<file path="config.mk">
export PLATFORM = asap7
export DESIGN_NAME = sha3_pad_packer
export DESIGN_NICKNAME = d
export VERILOG_FILES = /design/src/rtl/sha3_pad_packer.sv
export SDC_FILE = /design/constraint.sdc
export NUM_CORES = 2
export LEC_CHECK = 0
export CORE_ASPECT_RATIO = 0.9
export CORE_UTILIZATION = 54
export CORNER = BC
export DETAILED_ROUTE_END_ITERATION = 8
export DONT_BUFFER_PORTS = 1
export GPL_ROUTABILITY_DRIVEN = 0
export GPL_TIMING_DRIVEN = 0
export PLACE_DENSITY = 0.74
export SYNTH_ARGS = -nofsm -noshare
export SYNTH_HDL_FRONTEND = slang
export SYNTH_SLANG_ARGS = --single-unit
</file>
<file path="constraint.sdc">
# times in ps, capacitances in fF
create_clock -name clk -period 250 [get_ports clk]
set_input_delay 25 -clock clk [delete_from_list [all_inputs] [get_ports clk]]
set_output_delay 25 -clock clk [all_outputs]
set_load 0.5 [all_outputs]
</file>
<file path="src/rtl/sha3_pad_packer.sv">
// Byte-stream front end for keccak: packs bytes into rate-sized blocks, applies
// SHA-3 pad10*1 (with domain bits) and hands each block to the core.
module sha3_pad_packer #(
   parameter int D = 256,
   parameter int R = 1600 - 2 * D
) (
   input  logic         clk,
   input  logic         reset,
   input  logic [7:0]   in_data,
   input  logic         in_valid,
   input  logic         in_last,
   input  logic         in_nobyte,
   output logic         in_ready,
   output logic [R-1:0] blk_data,
   output logic         blk_valid,
   output logic         blk_last,
   input  logic         blk_ready,
   output logic [1:0]   dbg_state
);

   localparam int RB = R / 8;
   localparam int IW = $clog2(RB);
   localparam logic [IW-1:0] LAST_IDX = IW'(RB - 1);

   localparam logic [1:0] S_FILL = 2'd0;
   localparam logic [1:0] S_PAD  = 2'd1;
   localparam logic [1:0] S_OUT  = 2'd2;

   logic [1:0]    state_q, state_d;
   logic [IW-1:0] idx_q, idx_d;
   logic          pend_pad_q, pend_pad_d;
   logic          blk_last_q, blk_last_d;
   logic [R-1:0]  data_q, data_d;

   // Both ports: a beat transfers on a rising edge where valid & ready are high.
   // in_ready depends only on state; blk_data/blk_last hold while blk_valid & !blk_ready.
   assign in_ready  = (state_q == S_FILL);
   assign blk_valid = (state_q == S_OUT);
   assign blk_last  = blk_last_q;
   assign blk_data  = data_q;
   assign dbg_state = state_q;

   always_comb begin
      state_d    = state_q;
      idx_d      = idx_q;
      pend_pad_d = pend_pad_q;
      blk_last_d = blk_last_q;
      data_d     = data_q;
      case (state_q)
         S_FILL: begin
            if (in_valid) begin
               if (in_last && in_nobyte) begin
                  state_d = S_PAD;
               end else begin
                  for (int k = 0; k < RB; k++) begin
                     if (IW'(k) == idx_q) data_d[R-1-8*k -: 8] = in_data;
                  end
                  if (idx_q == LAST_IDX) begin
                     // A message ending exactly on a block boundary still owes a pad block.
                     state_d    = S_OUT;
                     blk_last_d = 1'b0;
                     pend_pad_d = in_last;
                  end else begin
                     idx_d = idx_q + IW'(1);
                     if (in_last) state_d = S_PAD;
                  end
               end
            end
         end
         S_PAD: begin
            // 0x60/0x01 are keccak's bit-reversed forms of the 0x06 domain byte and 0x80 end bit.
            for (int k = 0; k < RB; k++) begin
               if (IW'(k) >= idx_q) begin
                  data_d[R-1-8*k -: 8] = 8'h00;
                  if (IW'(k) == idx_q) data_d[R-1-8*k -: 8] = 8'h60;
                  if (k == RB - 1) data_d[R-1-8*k -: 8] = data_d[R-1-8*k -: 8] | 8'h01;
               end
            end
            state_d    = S_OUT;
            blk_last_d = 1'b1;
            pend_pad_d = 1'b0;
         end
         S_OUT: begin
            if (blk_ready) begin
               idx_d   = '0;
               state_d = pend_pad_q ? S_PAD : S_FILL;
            end
         end
         default: begin
            state_d = S_FILL;
            idx_d   = '0;
         end
      endcase
   end

   always_ff @(posedge clk or negedge reset) begin
      if (!reset) begin
         state_q    <= S_FILL;
         idx_q      <= '0;
         pend_pad_q <= 1'b0;
         blk_last_q <= 1'b0;
         data_q     <= '0;
      end else begin
         state_q    <= state_d;
         idx_q      <= idx_d;
         pend_pad_q <= pend_pad_d;
         blk_last_q <= blk_last_d;
         data_q     <= data_d;
      end
   end

endmodule

</file>
# --- Word level (Yosys, flattened, before mapping) ---
# Index checks and enable logic that the tools add are counted.
totals:
  ff_bits: 1100
  input_bits: 14
  output_inout_bits: 1093
classes:
  n_addsub: 1
  order_cmp: 136
  n_eq_ne: 416
  n_mux: 431
  n_bitwise: 1
  reduce_logical: 143
op_table:
  columns: ["cell", "count"]
  rows:
  - ["$mux 8", 276]
  - ["$mux 1088", 2]
  - ["$pmux 1088 s2", 1]
  - ["$mux 7", 136]
  - ["$reduce_and 5->1", 137]
  - ["$eq 7x8->1 const A", 64]
  - ["$ge 7x8->1 const A", 64]
  - ["$ne 2x2->1 const B", 139]
  - ["$ne 2x1->1 const B", 138]
  - ["$eq 6x8->1 const A", 32]
  - ["$ge 6x8->1 const A", 32]
  - ["$eq 5x8->1 const A", 16]
  - ["$ge 5x8->1 const A", 16]
  - ["$eq 4x8->1 const A", 8]
  - ["$eq 8x8->1 const A", 8]
  - ["$ge 4x8->1 const A", 8]
  - ["$ge 8x8->1 const A", 8]
  - ["$eq 3x8->1 const A", 4]
  - ["$ge 3x8->1 const A", 4]
  - ["$pmux 8 s3", 1]
  - ["$eq 2x8->1 const A", 2]
  - ["$ge 1x8->1 const A", 2]
  - ["$ge 2x8->1 const A", 2]
  - ["$mux 2", 5]
  - ["other kinds (16)", 23]

# --- Logic depth before layout (Yosys ltp) ---
depth:
  ltp_word: 5
  mapped_depth: 9

# --- Worst setup path before layout ---
# No wires, ideal clock.
synth_path:
  path_kind: "flip-flop to flip-flop"
  startpoint: "reg idx_q[1]"
  endpoint: "reg data_q[5], in the netlist blk_data[5]"
  setup_ps: 14.6
  t_arrival_ps: 228.7
  t_required_ps: 235.4
  setup_slack_ps: 6.6
  stages_incl_launch_ff: 9
  path_cell_list: "DFFASRHQNx1 > BUFx6f > OR3x2 > OR5x1 > AO221x1 > BUFx3 > BUFx4f > NAND2x1 > OA21x2"
synth_via:
  elab_chain_len: 4
  elab_cells_between_ends: 8
synth_lines:
  columns: ["item", "line_no", "source"]
  rows:
  - ["start: declaration", "30", "logic [IW-1:0] idx_q, idx_d;"]
  - ["start signal: assignment", "105", "idx_q <= idx_d;"]
  - ["parallel branches: the longest is 4 deep, another holds $ge 8x8->1", null, null]
  - ["end signal: assignment", "108", "data_q <= data_d;"]
  - ["end: declaration", "33", "logic [R-1:0] data_q, data_d;"]
# Several ways; the timed one is not identified. The select of a mux whose other input is x is not followed.
# A chain may end at the register's enable or synchronous reset.

==> results.md <==
* Placed wire-length estimate at 23.2 mm
* Fraction of synthesis flops using an asynchronous set or reset pin at 100%
* Hold Path Class: in -> async
* Required time of the critical path at 355 ps
* P per Cell Area at 38100 nW/um2
* Min Clock Period, post-route at 296 ps
* ANT cells at 0
* Overall die area at 1630 um2
* Fin crit share at 118%
* Slew at the pin closest to its max-slew limit at 319 ps
* Wire length of the first global-routing pass at 40.8 mm
* Leakage component of the power at 478 nW
* Global-route congestion overflow total at 0
* Maxcap violations at 0
* Clock tree from TritonCTS: built
* Io pins at 1107
* CTS clock-pin slew for the worst setup and hold paths at 16 ps
* Critical path type: in -> async
* Most common flop cell mapped by yosys: DFFASRHQNx1_ASAP7_75t_R
* Switching Share at 41.3%
* Effective utilization at floorplan at 54.4%
* TritonCTS Buffers at 54
* Reported net switching power at 15.0 mW
* Wire length reported by the detailed router at 31.9 mm
* Average wire per standard cell at 4.28 um
* Clock share of power at 13.1%
* Part of the Yosys area used for sequential elements at 52.4%
* Horizontal die dimension at 42.5 um
* Iter 0 DRT Violations at 2545
* Highest-count cells in the layout ignoring fill and taps: DFFASRHQNx1_ASAP7_75t_R, TIEHIx1_ASAP7_75t_R, INVx1_ASAP7_75t_R, AO21x1_ASAP7_75t_R, BUFx3_ASAP7_75t_R
* Setup violators final at 757
* Largest clock skew in the final design at 10.8 ps
* Cell at the root of the clock tree: BUFx8_ASAP7_75t_R
* Combined global-route utilization of all metal layers at 21.6%
* Core area at 1460 um2
* Maximum level of the CTS H-tree at 2
* Kind of launch point of the worst setup path: input port
* Worst hold slack across all endpoints at 3.78 ps
* Yosys cell types at 49
* Largest buffer count on any clock path at 3
* Register-to-Register Path Depth at 10
* Origin of the worst setup path: reset
* Routed Antenna Nets at 0
* Synth warnings at 1
* Number of iterations in the first detailed-routing pass at 7
* Vias in the first global route at 53200
* Power Total at 36.3 mW
* Fraction of final layout cells with drive strength greater than 1 at 26.4%
* Total number of nets in the final design at 7087
* Largest net degree at the start of global routing at 220
* Mean cell area of the mapped netlist at 0.145 um2
* CP Max Fanout at 121
* Sequential share of power at 34.8%
* Die Ht at 38.4 um
* Worst-case headroom to the max-slew limit at 0.161%
* Number of endpoints with negative hold slack in the final report at 0
* Post-synthesis instance total at 5502
* Layout area overhead at 19.8%
* Capturing element type of the critical path: async pin
* Share of the core filled with cells at 65.2%
* Internal Dissipation at 21.3 mW
* Share of power burned in combinational logic at 52.1%
* Arr. time, crit path at 401 ps
* Last element of the critical path: blk_data[970]
* Clock sink count at 1100
* Per-cell via count in the routed design at 9.21
* Outcome: finished, violations left
* Endpoint of the worst register-to-register path: blk_data[239]
* Slew Limit Fails at 0
* Number of cell rows at 134
* Unrepaired setup endpoints after global routing: true
* Startpoint of the lowest-slack register-to-register path: dbg_state[1]
* Worst setup margin at -45.6 ps
* Residual DRC count at 0
* Timing-limited maximum frequency at 3380 MHz
* Vias at 68600
* Violations in the final reports: negative setup slack
* Seq cells post-synth at 1100
* Synth Cell Area at 796 um2
* Peak VDD IR at 0.0110 V
* FF-to-FF setup slack at -21 ps
* Clock network latency to the later pin of the worst-skew pair at 90 ps
* Port Buffers at 0
-- final cells by class --
type	instances	area, um2
Fill cell	7240	508
Tie cell	1100	48.1
Clock buffer	74	19.9
Inverter	1110	49.1
Multi-Input combinational cell	2849	308
Tap cell	336	9.80
Buffer	410	46.7
Sequential cell	1100	417
Timing Repair Buffer	448	50.5
Clock inverter	26	3.48
-- cell families after synthesis --
kind of cell / share of synthesized area, %
DFF: 52.4
other: 0.00550
and+or+nand+nor: 14.1
buffers and inverters: 10.6
AOI/OAI and AO/OA: 22.9
-- worst min path at each step --
stage	startpoint	to	slack [ps]	depth (start not counted)
finish	reset	blk_data[267]	4	6
global route	in_valid	dbg_state[1]	2	6
CTS	in_data[0]	blk_data[168]	0.09	4
detailed placement	reset	blk_data[16]	16	0
global placement	in_valid	dbg_state[1]	31	1
floorplan	reset	blk_data[0]	8	0
-- timing repair --
action                                  CTS  global route
gates cloned                             10            32
setup buffers                           156           191
endpoints found under the hold margin   694            59
setup endpoints to repair              1095          1191
pin swaps                               111           294
hold buffers                             51             7
-- per-layer routing --
metal	global-route usage [%]	wire [um]
M2	43.7	7810
M3	41.0	14100
M4	13.4	6870
M5	8.95	2680
M6	1.03	404
M7	0.417	72
-- Yosys cell counts, types with 59 or more instances --
| cell type | n | area [um2] |
|---|---|---|
| AND2x2_ASAP7_75t_R | 96 | 8.40 |
| AND3x1_ASAP7_75t_R | 243 | 21.3 |
| AND4x1_ASAP7_75t_R | 98 | 10.0 |
| AO21x1_ASAP7_75t_R | 623 | 54.5 |
| AO221x1_ASAP7_75t_R | 59 | 8.60 |
| AOI21x1_ASAP7_75t_R | 148 | 17.3 |
| BUFx2_ASAP7_75t_R | 353 | 25.7 |
| BUFx3_ASAP7_75t_R | 77 | 6.74 |
| DFFASRHQNx1_ASAP7_75t_R | 1100 | 417 |
| INVx1_ASAP7_75t_R | 1103 | 48.2 |
| NAND2x1_ASAP7_75t_R | 146 | 12.8 |
| NOR2x1_ASAP7_75t_R | 196 | 17.1 |
| OA211x2_ASAP7_75t_R | 175 | 20.4 |
| OA21x2_ASAP7_75t_R | 333 | 34.0 |
| OAI22x1_ASAP7_75t_R | 133 | 19.4 |
| OR3x1_ASAP7_75t_R | 144 | 12.6 |
| OR4x1_ASAP7_75t_R | 115 | 11.7 |
-- worst max-delay path, cell delays in order --
cell	delay, ps
BUFx2_ASAP7_75t_R	10
BUFx2_ASAP7_75t_R	12
BUFx2_ASAP7_75t_R	12
BUFx8_ASAP7_75t_R	17
BUFx2_ASAP7_75t_R	23
BUFx24_ASAP7_75t_R	24
BUFx24_ASAP7_75t_R	25
BUFx24_ASAP7_75t_R	47
BUFx24_ASAP7_75t_R	24
-- per-stage QoR --
step | setup TNS [ps] | instance area (um2) | worst slack, ps | instances
global placement | -65045 | 854 | -129 | 6937
detailed placement | -24736 | 856 | -59.5 | 6943
finish | -6936 | 953 | -45.6 | 7453
floorplan | 0 | 844 | 6.62 | 6601
CTS | -1944 | 915 | -13.9 | 7242
global route | -3822 | 953 | -22.7 | 7453
-- sequential cells by signal (all words and copies together), names as in the netlist --
| register | flops |
|---|---|
| blk_data | 1088 |
| idx_q | 8 |
| dbg_state | 2 |
| blk_last | 1 |
| pend_pad_q | 1 |
-- power groups by stage --
stage                     combinational, mW  sequential [mW]  clock [mW]
after floorplan                        12.2             12.6           0
after global placement                 15.5             12.9           0
after detailed placement               15.8             12.8           0
after CTS                              17.2             12.6        4.70
after global routing                   19.2             12.7        4.89
final                                  18.9             12.6        4.75
Power figures use the tool's default switching activity.
